[src/rtl/display_scan_if.sv]
// Display scan controller bus: capture inputs and the multiplexed digit outputs.
interface display_scan_if #(
   parameter int unsigned DIGITS = 4
);
   logic [4*DIGITS-1:0] value_in;
   logic [DIGITS-1:0]   dp_in;
   logic                load;
   logic                blank_lz;
   logic [3:0]          digit_code;
   logic                digit_dp;
   logic [DIGITS-1:0]   digit_en;
   logic                frame_done;

   // Driver side: supplies values and observes the scan
   modport master (
      output value_in, dp_in, load, blank_lz,
      input  digit_code, digit_dp, digit_en, frame_done
   );

   // Controller side
   modport slave (
      input  value_in, dp_in, load, blank_lz,
      output digit_code, digit_dp, digit_en, frame_done
   );
endinterface

[src/rtl/display_scan_controller.sv]
// Multiplexed 7-segment scan controller: a guard blank precedes each digit,
// new values are double-buffered and only take effect at frame boundaries.
module display_scan_controller #(
   parameter int unsigned DIGITS       = 4,
   parameter int unsigned ON_CYCLES    = 40000,
   parameter int unsigned BLANK_CYCLES = 2000
) (
   input logic          clk,
   input logic          rst,
   display_scan_if.slave bus
);
   localparam int unsigned MAX_CYCLES = (ON_CYCLES > BLANK_CYCLES) ? ON_CYCLES : BLANK_CYCLES;
   localparam int unsigned CW         = (MAX_CYCLES > 1) ? $clog2(MAX_CYCLES) : 1;
   localparam int unsigned IW         = $clog2(DIGITS);
   localparam int unsigned VW         = 4 * DIGITS;

   localparam logic [CW-1:0]     ON_LAST    = CW'(ON_CYCLES - 1);
   localparam logic [CW-1:0]     BLANK_LAST = CW'(BLANK_CYCLES - 1);
   localparam logic [IW-1:0]     IDX_LAST   = IW'(DIGITS - 1);
   localparam logic [DIGITS-1:0] ONE_HOT0   = DIGITS'(1);

   typedef enum logic {BLANK, ON} state_t;

   state_t            state;
   logic [IW-1:0]     idx;
   logic [CW-1:0]     cnt;
   logic [VW-1:0]     pend_val;
   logic [DIGITS-1:0] pend_dp;
   logic [VW-1:0]     disp_val;
   logic [DIGITS-1:0] disp_dp;
   logic              frame_pulse;
   logic [DIGITS-1:0] blank_mask;
   logic              upper_nz;

   // Scan sequencer plus pending/display double buffer
   always_ff @(posedge clk or posedge rst) begin
      if (rst) begin
         state       <= BLANK;
         idx         <= '0;
         cnt         <= '0;
         pend_val    <= '0;
         pend_dp     <= '0;
         disp_val    <= '0;
         disp_dp     <= '0;
         frame_pulse <= 1'b0;
      end else begin
         frame_pulse <= 1'b0;
         if (bus.load) begin
            pend_val <= bus.value_in;
            pend_dp  <= bus.dp_in;
         end
         if (state == BLANK) begin
            if (cnt == BLANK_LAST) begin
               state <= ON;
               cnt   <= '0;
            end else begin
               cnt <= cnt + CW'(1);
            end
         end else begin
            if (cnt == ON_LAST) begin
               state <= BLANK;
               cnt   <= '0;
               if (idx == IDX_LAST) begin
                  idx         <= '0;
                  frame_pulse <= 1'b1;
                  // A load coinciding with the frame edge goes straight to the display
                  if (bus.load) begin
                     disp_val <= bus.value_in;
                     disp_dp  <= bus.dp_in;
                  end else begin
                     disp_val <= pend_val;
                     disp_dp  <= pend_dp;
                  end
               end else begin
                  idx <= idx + IW'(1);
               end
            end else begin
               cnt <= cnt + CW'(1);
            end
         end
      end
   end

   // Leading-zero mask: digit k blanks when it and all higher nibbles are zero and its dp is clear
   always_comb begin
      blank_mask = '0;
      upper_nz   = 1'b0;
      for (int k = DIGITS - 1; k >= 1; k--) begin
         upper_nz      = upper_nz | (disp_val[4*k +: 4] != 4'h0);
         blank_mask[k] = bus.blank_lz & ~upper_nz & ~disp_dp[k];
      end
   end

   // Outputs decode from registered state; the code is valid during BLANK so it settles early
   assign bus.digit_code = disp_val[{idx, 2'b00} +: 4];
   assign bus.digit_dp   = disp_dp[idx];
   assign bus.digit_en   = ((state == ON) && !blank_mask[idx]) ? (ONE_HOT0 << idx) : '0;
   assign bus.frame_done = frame_pulse;
endmodule

[src/flat_wrapper.sv]
// flat-port wrapper written by rule: the top's interface ports become plain ports
module display_scan_controller_flat 
#(
   parameter int unsigned DIGITS       = 4,
   parameter int unsigned ON_CYCLES    = 40000,
   parameter int unsigned BLANK_CYCLES = 2000
)
  (clk, rst, bus_value_in, bus_dp_in, bus_load, bus_blank_lz, bus_digit_code, bus_digit_dp, bus_digit_en, bus_frame_done);
  display_scan_if #(.DIGITS(DIGITS)) bus_i ();
  input logic clk;
  input logic rst;
  input wire logic [$bits(bus_i.value_in)-1:0] bus_value_in;
  input wire logic [$bits(bus_i.dp_in)-1:0] bus_dp_in;
  input wire logic [$bits(bus_i.load)-1:0] bus_load;
  input wire logic [$bits(bus_i.blank_lz)-1:0] bus_blank_lz;
  output wire logic [$bits(bus_i.digit_code)-1:0] bus_digit_code;
  output wire logic [$bits(bus_i.digit_dp)-1:0] bus_digit_dp;
  output wire logic [$bits(bus_i.digit_en)-1:0] bus_digit_en;
  output wire logic [$bits(bus_i.frame_done)-1:0] bus_frame_done;
  assign bus_i.value_in = bus_value_in;
  assign bus_i.dp_in = bus_dp_in;
  assign bus_i.load = bus_load;
  assign bus_i.blank_lz = bus_blank_lz;
  assign bus_digit_code = bus_i.digit_code;
  assign bus_digit_dp = bus_i.digit_dp;
  assign bus_digit_en = bus_i.digit_en;
  assign bus_frame_done = bus_i.frame_done;
  display_scan_controller #(.DIGITS(DIGITS), .ON_CYCLES(ON_CYCLES), .BLANK_CYCLES(BLANK_CYCLES)) u_core (.clk(clk), .rst(rst), .bus(bus_i));
endmodule
[config.mk]
export PLATFORM = ihp-sg13g2
export DESIGN_NAME = display_scan_controller_flat
export DESIGN_NICKNAME = d
export VERILOG_FILES = /design/src/rtl/display_scan_if.sv /design/src/rtl/display_scan_controller.sv /design/src/flat_wrapper.sv
export SDC_FILE = /design/constraint.sdc
export NUM_CORES = 1
export LEC_CHECK = 0
export BUFFER_PORTS_ARGS = -buffer_cell sg13g2_buf_4
export CAP_MARGIN = 25
export CORE_MARGIN = 24
export CORE_UTILIZATION = 45
export CTS_CLUSTER_SIZE = 6
export DETAILED_ROUTE_END_ITERATION = 8
export PLACE_DENSITY = 0.76
export REMOVE_ABC_BUFFERS = 1
export SYNTH_ARGS = -nofsm -noshare
export SYNTH_HDL_FRONTEND = slang
export SYNTH_SLANG_ARGS = --single-unit
export TNS_END_PERCENT = 50
[constraint.sdc]
create_clock -name clk -period 2.05 [get_ports clk]
set_input_delay 0.1025 -clock clk [delete_from_list [all_inputs] [get_ports clk]]
set_output_delay 0.1025 -clock clk [all_outputs]
set_load 0.01 [all_outputs]
==> flow_summary.toml, run 1 <==
[grt]
grtUsagemetal4_pct = 0
gr-usage-metal3_pct = 8.342
grtUsagemetal2_pct = 11.04
busiest_layer = "Metal2"
grt_pass1_wl_um = 12300
grt_max_degree = 17
gr-total-overflow = 0
grt_antenna_before_repair = 0
grt_pass1_vias = 1977
track_usage_pct = 4.779

[critical_path]
crit_path_max_incr_delay_ns = 0.25
path_cells = "buf_1, nor2b_1, o21ai_1, a221oi_1, nor2_1, buf_4"
start_kind = "flip-flop"
required_ns = 1.95
critPathKind = "flip-flop to output pin"
cp_slowest_cell = "dfrbpq_1"
cp_num_buf_inv = 2
timing.rr.start = "u_core.cnt[4]"
end_kind = "output pin"
cp_top_family = "compound AO/OA/AOI/OAI gates"
worstPathArrival_ns = 1.49
crit_path_max_fanout = 7
crit_start = "u_core.idx[0]"

[place]
numPortBuffers = 33
dpl.hpwl_um = 5741
placed_area_um2 = 5420
place_congestion = 0.4958
place_worst_setup_slack_ns = 0.5534

[yosys]
ys_seq_area_share_pct = 59.98
ys_warn_count = 1
netlist_area_um2 = 4901
synth_top_cell_by_area = "dfrbpq_1"
syn_area_per_cell_um2 = 23.45
synth_top_area_share_pct = 59.98
synthDistinctLibCells = 29
ys_ff_latch = 60
synthFlopType = "dfrbpq_1"
synthTopCellsByArea = "dfrbpq_1 (60%), mux2_1 (15%), xnor2_1 (4.1%)"
syn_inst = 209

[finish]
synthToLayoutAreaGrowth_pct = 25.69
utilization_pct = 60.17
fin_area_um2 = 6160
regArea_um2 = 2939
fillers = 491
drive_gt1_share_pct = 19.11
diodes = 0
nNetsFinal = 315
multi_input_area_um2 = 1833

[sta]
finClkSkew_ns = 0.008862
drv_slew = 0
drv_fanout = 1
relSlewSlack_pct = 84.00
setup_violations = 0
fin_crit_ns = 1.593
hold_viol_final = 0
hold-worst-slack_ns = 0.03839
period_share_pct = 77.70
setup_ws_ns = 0.4571
tightest_slew_ns = 0.4011
grt_setup_unrepaired = "false"
max_freq_mhz = 627.8
tns_ns = 0

[floorplan]
fp.dieH_um = 152.4
io_pins = 34
initial_utilization_pct = 47.87
fp.coreArea_um2 = 10240
die_area_um2 = 23210
std_cell_rows = 26
nWellTaps = 0
dieWidth_um = 152.4

[detailed_routing]
drc = 0
vias = 1782
wl_um = 7688
drt_first_pass_iters = 4
drtIter0Drc = 112
ant_nets = 0
vias_per_cell = 6.082
wire_per_inst_um = 26.24

[pwr]
ir_worst_vdd_mv = 3.045
power_density_nw_per_um2 = 429.8
p_leak_nw = 305.7

[worst_hold_path]
worstHoldStart = "bus_load"
min_path_type = "input pin to flip-flop"

[clock_tree]
cts-root-buf = "buf_4"
cts-buffers-inserted = 17
clock_sinks = 60
h-tree-depth = 4
cts_tree = "built"
clk_latency_ns = 0.33
path_clk_slew_ns = 0.03
clk_path_buf_depth = 2
cts_resized = 0

[run_status]
outcome = "finished, violations left"
violations = "fanout limit"

[flow_run]
timing.max_cap.violations = 0
==> power breakdown <==
group	total, mW	switching, mW	internal, mW
combinational	0.109	0.0403	0.0683
sequential	1.62	0.00632	1.61
clock	0.923	0.331	0.592
==> metal layers <==
metal	up-vias	routed length (um)
Metal5	-	4
Metal4	2	74
Metal3	16	3701
Metal2	801	3908
Metal1	963	-
==> logic make-up (layout without fill, tap and decap cells) <==
group,after synthesis,count (layout),share of synthesized area [%]
XOR/XNOR,16,16,4.739
buffers and inverters,15,99,2.629
AO/OA/AOI/OAI,5,5,1.037
flip-flops,60,60,59.98
multiplexers,45,45,18.29
AND/OR/NAND/NOR,68,68,13.33
==> stage by stage <==
step | power, mW | std cells
3_5_place_dp | 1.715 | 252
6_report | 2.647 | 293
3_3_place_gp | 1.712 | 252
2_1_floorplan | 1.671 | 202
4_1_cts | 2.663 | 292
5_1_grt | 2.727 | 293
==> sequential cells by signal, summed over array words and instances (netlist names) <==
signal	flops
u_core.pend_val	16
u_core.disp_val	16
u_core.state	1
u_core.disp_dp	4
u_core.pend_dp	4
u_core.idx	2
u_core.cnt	16
u_core.bus.frame_done	1
==> worst paths after layout <==
path                       cells after the start  slack, ns                 end
setup / recovery                               6       0.46     bus_digit_en[3]
hold / removal                                 2       0.04  u_core.pend_val[8]
setup reg to reg                               5       0.52  u_core.disp_val[6]
hold reg to reg                                1       0.30       u_core.cnt[3]
max in group asynchronous                      5       1.37  u_core.pend_val[8]
min in group asynchronous                      2       0.09   u_core.pend_dp[0]
==> cell usage after synthesis, types with 5 or more instances <==
master     n
dfrbpq_1  60
inv_1      8
mux2_1    41
nand2_1    9
nand3_1    7
nand4_1    8
nor2_1    11
nor2b_1    5
nor3_1     9
nor4_1     6
xnor2_1   14
==> layout by cell type, fill, tap and decap left out, types with 2 or more instances in the layout <==
| master | netlist | final |
|---|---|---|
| nor2b_1 | 5 | 5 |
| nand3_1 | 7 | 7 |
| nand2_1 | 9 | 9 |
| nand2b_1 | 2 | 2 |
| or4_1 | 2 | 2 |
| xnor2_1 | 14 | 14 |
| buf_1 | 4 | 16 |
| buf_8 | 2 | 16 |
| nor3_1 | 9 | 9 |
| mux4_1 | 4 | 4 |
| inv_1 | 8 | 12 |
| nand4_1 | 8 | 8 |
| dfrbpq_1 | 60 | 60 |
| buf_4 | 0 | 34 |
| xor2_1 | 2 | 2 |
| nor2_1 | 11 | 11 |
| mux2_1 | 41 | 41 |
| o21ai_1 | 3 | 3 |
| dlygate4sd3_1 | 0 | 20 |
| nor4_1 | 6 | 6 |
| or2_1 | 2 | 2 |
==> cell type report <==
type | instances | area share (%)
timing repair buffer | 70 | 15.11
inverter | 8 | 0.7069
clock buffer | 17 | 6.362
clock inverter | 4 | 0.3535
multi-input combinational | 134 | 29.75
sequential | 60 | 47.72
==> timing repair <==
action | in CTS | in global routing
endpoints found under the hold margin | 19 | 1
setup buffers | 0 | 0
hold buffers | 19 | 1
endpoints found under the setup margin | 0 | 0
Note: power is estimated with default switching activity, not from simulation.
==> run 2, diff against run 1 <==
- clock period: 2.05 -> 1.5 ns (I/O delays scaled with it)
==> run 2 against run 1 <==
- the run still ends with fanout limit unresolved
- die area is the same
- critical path depth shrank 1
- total power grew 37%
- clock skew shrank 0.0059 ns
- global-route usage grew 0.25 points
- worst hold slack gained 0.051 ns
- sequential share of layout area shrank 0.47 points
- critical path type is now flip-flop to flip-flop
- critical endpoint is now u_core.disp_dp[0]
- highest routed layer is now Metal4
==> flow_summary.toml, run 2 (same netlist as run 1, synthesis figures left out) <==
[critical_path]
critPathKind = "flip-flop to flip-flop"
path_cells = "nor2b_1, nand4_1, nor3_2, buf_1, mux2_1"
cp_slowest_cell = "dfrbpq_1"
crit_path_max_fanout = 8
worstPathArrival_ns = 1.56
end_kind = "flip-flop"
required_ns = 1.71
start_kind = "flip-flop"
crit_path_max_incr_delay_ns = 0.24

[detailed_routing]
wl_um = 8044
wire_per_inst_um = 27.08
drc = 0
ant_nets = 0
drt_first_pass_iters = 4
drtIter0Drc = 93
vias = 1761
vias_per_cell = 5.929

[clock_tree]
path_clk_slew_ns = 0.03
clk_latency_ns = 0.33
cts-root-buf = "buf_4"
clk_path_buf_depth = 2
cts_tree = "built"
clock_sinks = 60
h-tree-depth = 4
cts-buffers-inserted = 17

[sta]
hold_viol_final = 0
tns_ns = 0
setup_ws_ns = 0.1434
tightest_slew_ns = 0.3216
drv_fanout = 1
drv_slew = 0
period_share_pct = 90.44
max_freq_mhz = 737.1
grt_setup_unrepaired = "false"
finClkSkew_ns = 0.003011
relSlewSlack_pct = 87.17
setup_violations = 0
hold-worst-slack_ns = 0.08989
fin_crit_ns = 1.357

[pwr]
ir_worst_vdd_mv = 6.514
power_density_nw_per_um2 = 581.7
p_leak_nw = 305.5
power_mw = 3.619

[run_status]
outcome = "finished, violations left"
violations = "fanout limit"

[finish]
utilization_pct = 60.78
nNetsFinal = 319
synthToLayoutAreaGrowth_pct = 26.95
drive_gt1_share_pct = 19.87
final_cell_mix = "dfrbpq_1 (60), mux2_1 (41), buf_4 (34)"
fin_area_um2 = 6222
fillers = 474
mostFrequentLayoutCell = "dfrbpq_1"
largest_registers = "u_core.cnt (16), u_core.disp_val (16), u_core.pend_val (16)"
diodes = 0
fin_cells = 297

[place]
place_worst_setup_slack_ns = 0.1531
dpl.hpwl_um = 5819
dpl.cell_count = 254
place_congestion = 0.5011
numPortBuffers = 33
placed_area_um2 = 5438

[floorplan]
die_area_um2 = 23210
initial_utilization_pct = 47.87
fp.dieH_um = 152.4
fp.coreArea_um2 = 10240
dieWidth_um = 152.4
io_pins = 34
nWellTaps = 0
std_cell_rows = 26

[grt]
grt_max_degree = 17
grt_pass1_vias = 1985
grt_antenna_before_repair = 0
gr-total-overflow = 0
grt_pass1_wl_um = 12890
track_usage_pct = 5.032

[worst_hold_path]
min_path_type = "input pin to async pin"

[flow_run]
timing.max_cap.violations = 0
==> run 2: cell count changes in the layout (fill, tap and decap cells not counted) <==
cell,change
nor4_2,+1
nor4_1,-1
dlygate4sd3_1,+2
buf_2,+2
==> run 2: worst max-delay path: cells and delay by family (launching register included) <==
| kind | cells | cell delay, ns |
|---|---|---|
| and+or+nand+nor | 3 | 0.54 |
| DFF | 1 | 0.24 |
| buffers and inverters | 1 | 0.24 |
| muxes | 1 | 0.21 |
==> run 2: layout make-up <==
class	count	area (um^2)	area share (%)
repair buffers	74	981.6	15.78
inverters	8	43.55	0.6999
multi-input cells	134	1843	29.63
flip-flops and latches	60	2939	47.24
clock inverters	4	21.77	0.3500
clock buffers	17	391.9	6.299
==> run 2: layer usage <==
| metal | wire length (um) | GRT usage (%) | share of wire (%) |
|---|---|---|---|
| Metal2 | 4349 | 12.39 | 54 |
| Metal3 | 3621 | 8.193 | 45 |
| Metal4 | 73 | 0 | 0.91 |
| Metal5 | 0 | 0 | 0 |
==> run 2: timing repair <==
item	4_1_cts	5_1_grt
setup endpoints to repair	0	2
resized for setup	0	1
setup buffers	0	0
endpoints found under the hold margin	20	4
hold buffers	21	1
==> run 2: final timing paths <==
| check | cells after the start | from | endpoint | slack [ns] |
|---|---|---|---|---|
| setup / recovery | 5 | u_core.cnt[4] | u_core.disp_dp[0] | 0.14 |
| hold / removal | 2 | rst | u_core.pend_dp[0] | 0.09 |
| setup reg to reg | 5 | u_core.cnt[4] | u_core.disp_dp[0] | 0.14 |
| hold reg to reg | 1 | u_core.cnt[3] | u_core.cnt[3] | 0.30 |
| max in group asynchronous | 4 | rst | u_core.pend_val[0] | 1.02 |
| min in group clk | 1 | u_core.cnt[3] | u_core.cnt[3] | 0.30 |
==> run 2: where the power goes <==
part           switching (mW)  total, mW  internal, mW
Clock                   0.449       1.26         0.809
Sequential            0.00897       2.21          2.20
Combinational          0.0557      0.153        0.0972
==> run 3, diff against run 2 <==
- SETUP_SLACK_MARGIN: not set -> 0.15
==> run 3 against run 2 <==
- the flow still finishes with violations (fanout limit)
- die area stayed put
- worst setup slack improved by 0.052 ns
- sequential cell count unchanged
- fmax rose by 4.0%
- largest cell class unchanged
==> flow_summary.toml, run 3 (same netlist as run 1, synthesis figures left out) <==
[detailed_routing]
drt_first_pass_iters = 4
wl_metal3_um = 3635
drc = 0
wl_metal4_um = 72
ant_nets = 0
vias_per_cell = 5.943
drt-metal2-wl_um = 4453
wire_per_inst_um = 27.20
vias = 1783
wl_um = 8161
drtIter0Drc = 110

[critical_path]
end_kind = "output pin"
reg2reg_slack_ns = 0.22
critPathKind = "flip-flop to output pin"
crit_path_max_fanout = 3
start_kind = "flip-flop"
worstPathArrival_ns = 1.23
required_ns = 1.42

[finish]
synthToLayoutAreaGrowth_pct = 27.99
fin_area_um2 = 6272
drive_gt1_share_pct = 22.33
nNetsFinal = 322
diodes = 0
mostFrequentLayoutCell = "dfrbpq_1"
final_cell_mix = "dfrbpq_1 (57), mux2_1 (41), buf_4 (35)"
fillers = 471
largest_registers = "u_core.cnt (16), u_core.disp_val (16), u_core.pend_val (16)"

[grt]
gr-total-overflow = 0
track_usage_pct = 5.040
busiest_layer = "Metal2"
grtUsagemetal4_pct = 0
grt_pass1_vias = 1987
gr-usage-metal3_pct = 8.223
grt_antenna_before_repair = 0
grtUsagemetal2_pct = 12.39
grt_max_degree = 17
grt_pass1_wl_um = 12920

[sta]
hold_viol_final = 0
period_share_pct = 86.95
setup_ws_ns = 0.1957
relSlewSlack_pct = 86.98
drv_slew = 0
finClkSkew_ns = 0.003233
tightest_slew_ns = 0.3266
tns_ns = 0
grt_setup_unrepaired = "true"
max_freq_mhz = 766.7
setup_violations = 0
fin_crit_ns = 1.304
hold-worst-slack_ns = 0.08958
drv_fanout = 1

[pwr]
power_density_nw_per_um2 = 577.4
clkPwrFrac_pct = 34.8
sw_frac_of_total_pct = 14.23
ir_worst_vdd_mv = 6.519
combPwrFrac_pct = 4.2
p_switching_mw = 0.5154
p_leak_nw = 303.0
power_frac_seq_pct = 61.0
internal_power_mw = 3.106

[floorplan]
nWellTaps = 0
io_pins = 34
initial_utilization_pct = 47.87
std_cell_rows = 26
fp.dieH_um = 152.4
dieWidth_um = 152.4
fp.coreArea_um2 = 10240
die_area_um2 = 23210

[place]
numPortBuffers = 33
place_congestion = 0.5011
dpl.hpwl_um = 5819
placed_area_um2 = 5438
place_worst_setup_slack_ns = 0.1531

[run_status]
outcome = "finished, violations left"
violations = "fanout limit"

[clock_tree]
cts-buffers-inserted = 17
clk_path_buf_depth = 2
cts-root-buf = "buf_4"
clk_latency_ns = 0.33
path_clk_slew_ns = 0.03
h-tree-depth = 4
clock_sinks = 60
cts_tree = "built"

[flow_run]
timing.max_cap.violations = 0

[worst_hold_path]
min_path_type = "input pin to async pin"
-- run 3: cell types whose count changed in the layout (fill, tap and decap cells not counted), sizes merged --
cell and change:
buf +3
-- run 3: path summary, 6_finish.rpt --
kind / from / to / cells after the start
worst max register to register: u_core.cnt[0] / u_core.disp_val[4] / 5
max in group asynchronous: rst / u_core.pend_val[8] / 4
worst max-delay path: u_core.disp_dp[1] / bus_digit_en[3] / 6
worst min register to register: u_core.cnt[3] / u_core.cnt[3] / 1
min in group clk: u_core.cnt[3] / u_core.cnt[3] / 1
worst min-delay path: rst / u_core.pend_dp[0] / 2
-- run 3: per-stage QoR --
step | power [mW] | cells | utilization [%]
CTS | 3.636 | 296 | 60.65
floorplan | 2.283 | 202 | -
global placement | 2.340 | 254 | 53.12
global route | 3.734 | 300 | 61.27
detailed placement | 2.342 | 254 | 53.12
finish | 3.621 | 300 | 61.27
-- run 3: area by class of cell --
type,count,area [um^2],area share [%]
Multi-Input combinational cell,134,1854,29.56
Timing Repair Buffer,77,1016,16.20
Sequential cell,60,2945,46.95
Clock buffer,17,391.9,6.248
Clock inverter,4,21.77,0.3471
Inverter,8,43.55,0.6942
-- run 3: repair_timing --
item                                   4_1_cts  5_1_grt
pin swaps                                    1        4
hold buffers                                21        1
setup buffers                                0        3
setup endpoints to repair                   17       25
endpoints found under the hold margin       20        4
cloned                                       0        0
gates resized for setup                      3        6
-- run 3: worst max-delay path, stage by stage, from the launching register on --
cell	delay [ns]
dfrbpq_1	0.20
nor4_2	0.16
nand4_1	0.11
a221oi_1	0.17
buf_2	0.13
nor2_1	0.05
buf_4	0.08
-- run 3: metal layers --
| layer | vias up | share of wire [%] |
|---|---|---|
| Metal1 | 973 | - |
| Metal2 | 798 | 55 |
| Metal3 | 12 | 45 |
| Metal4 | 0 | 0.88 |
| Metal5 | - | 0 |
-- run 3: power by group through the flow --
stage / Clock, mW / Combinational [mW] / Sequential (mW)
floorplan: 0 / 0.0560 / 2.23
global placement: 0 / 0.114 / 2.23
detailed placement: 0 / 0.115 / 2.23
CTS: 1.28 / 0.152 / 2.21
global route: 1.36 / 0.166 / 2.21
finish: 1.26 / 0.153 / 2.21
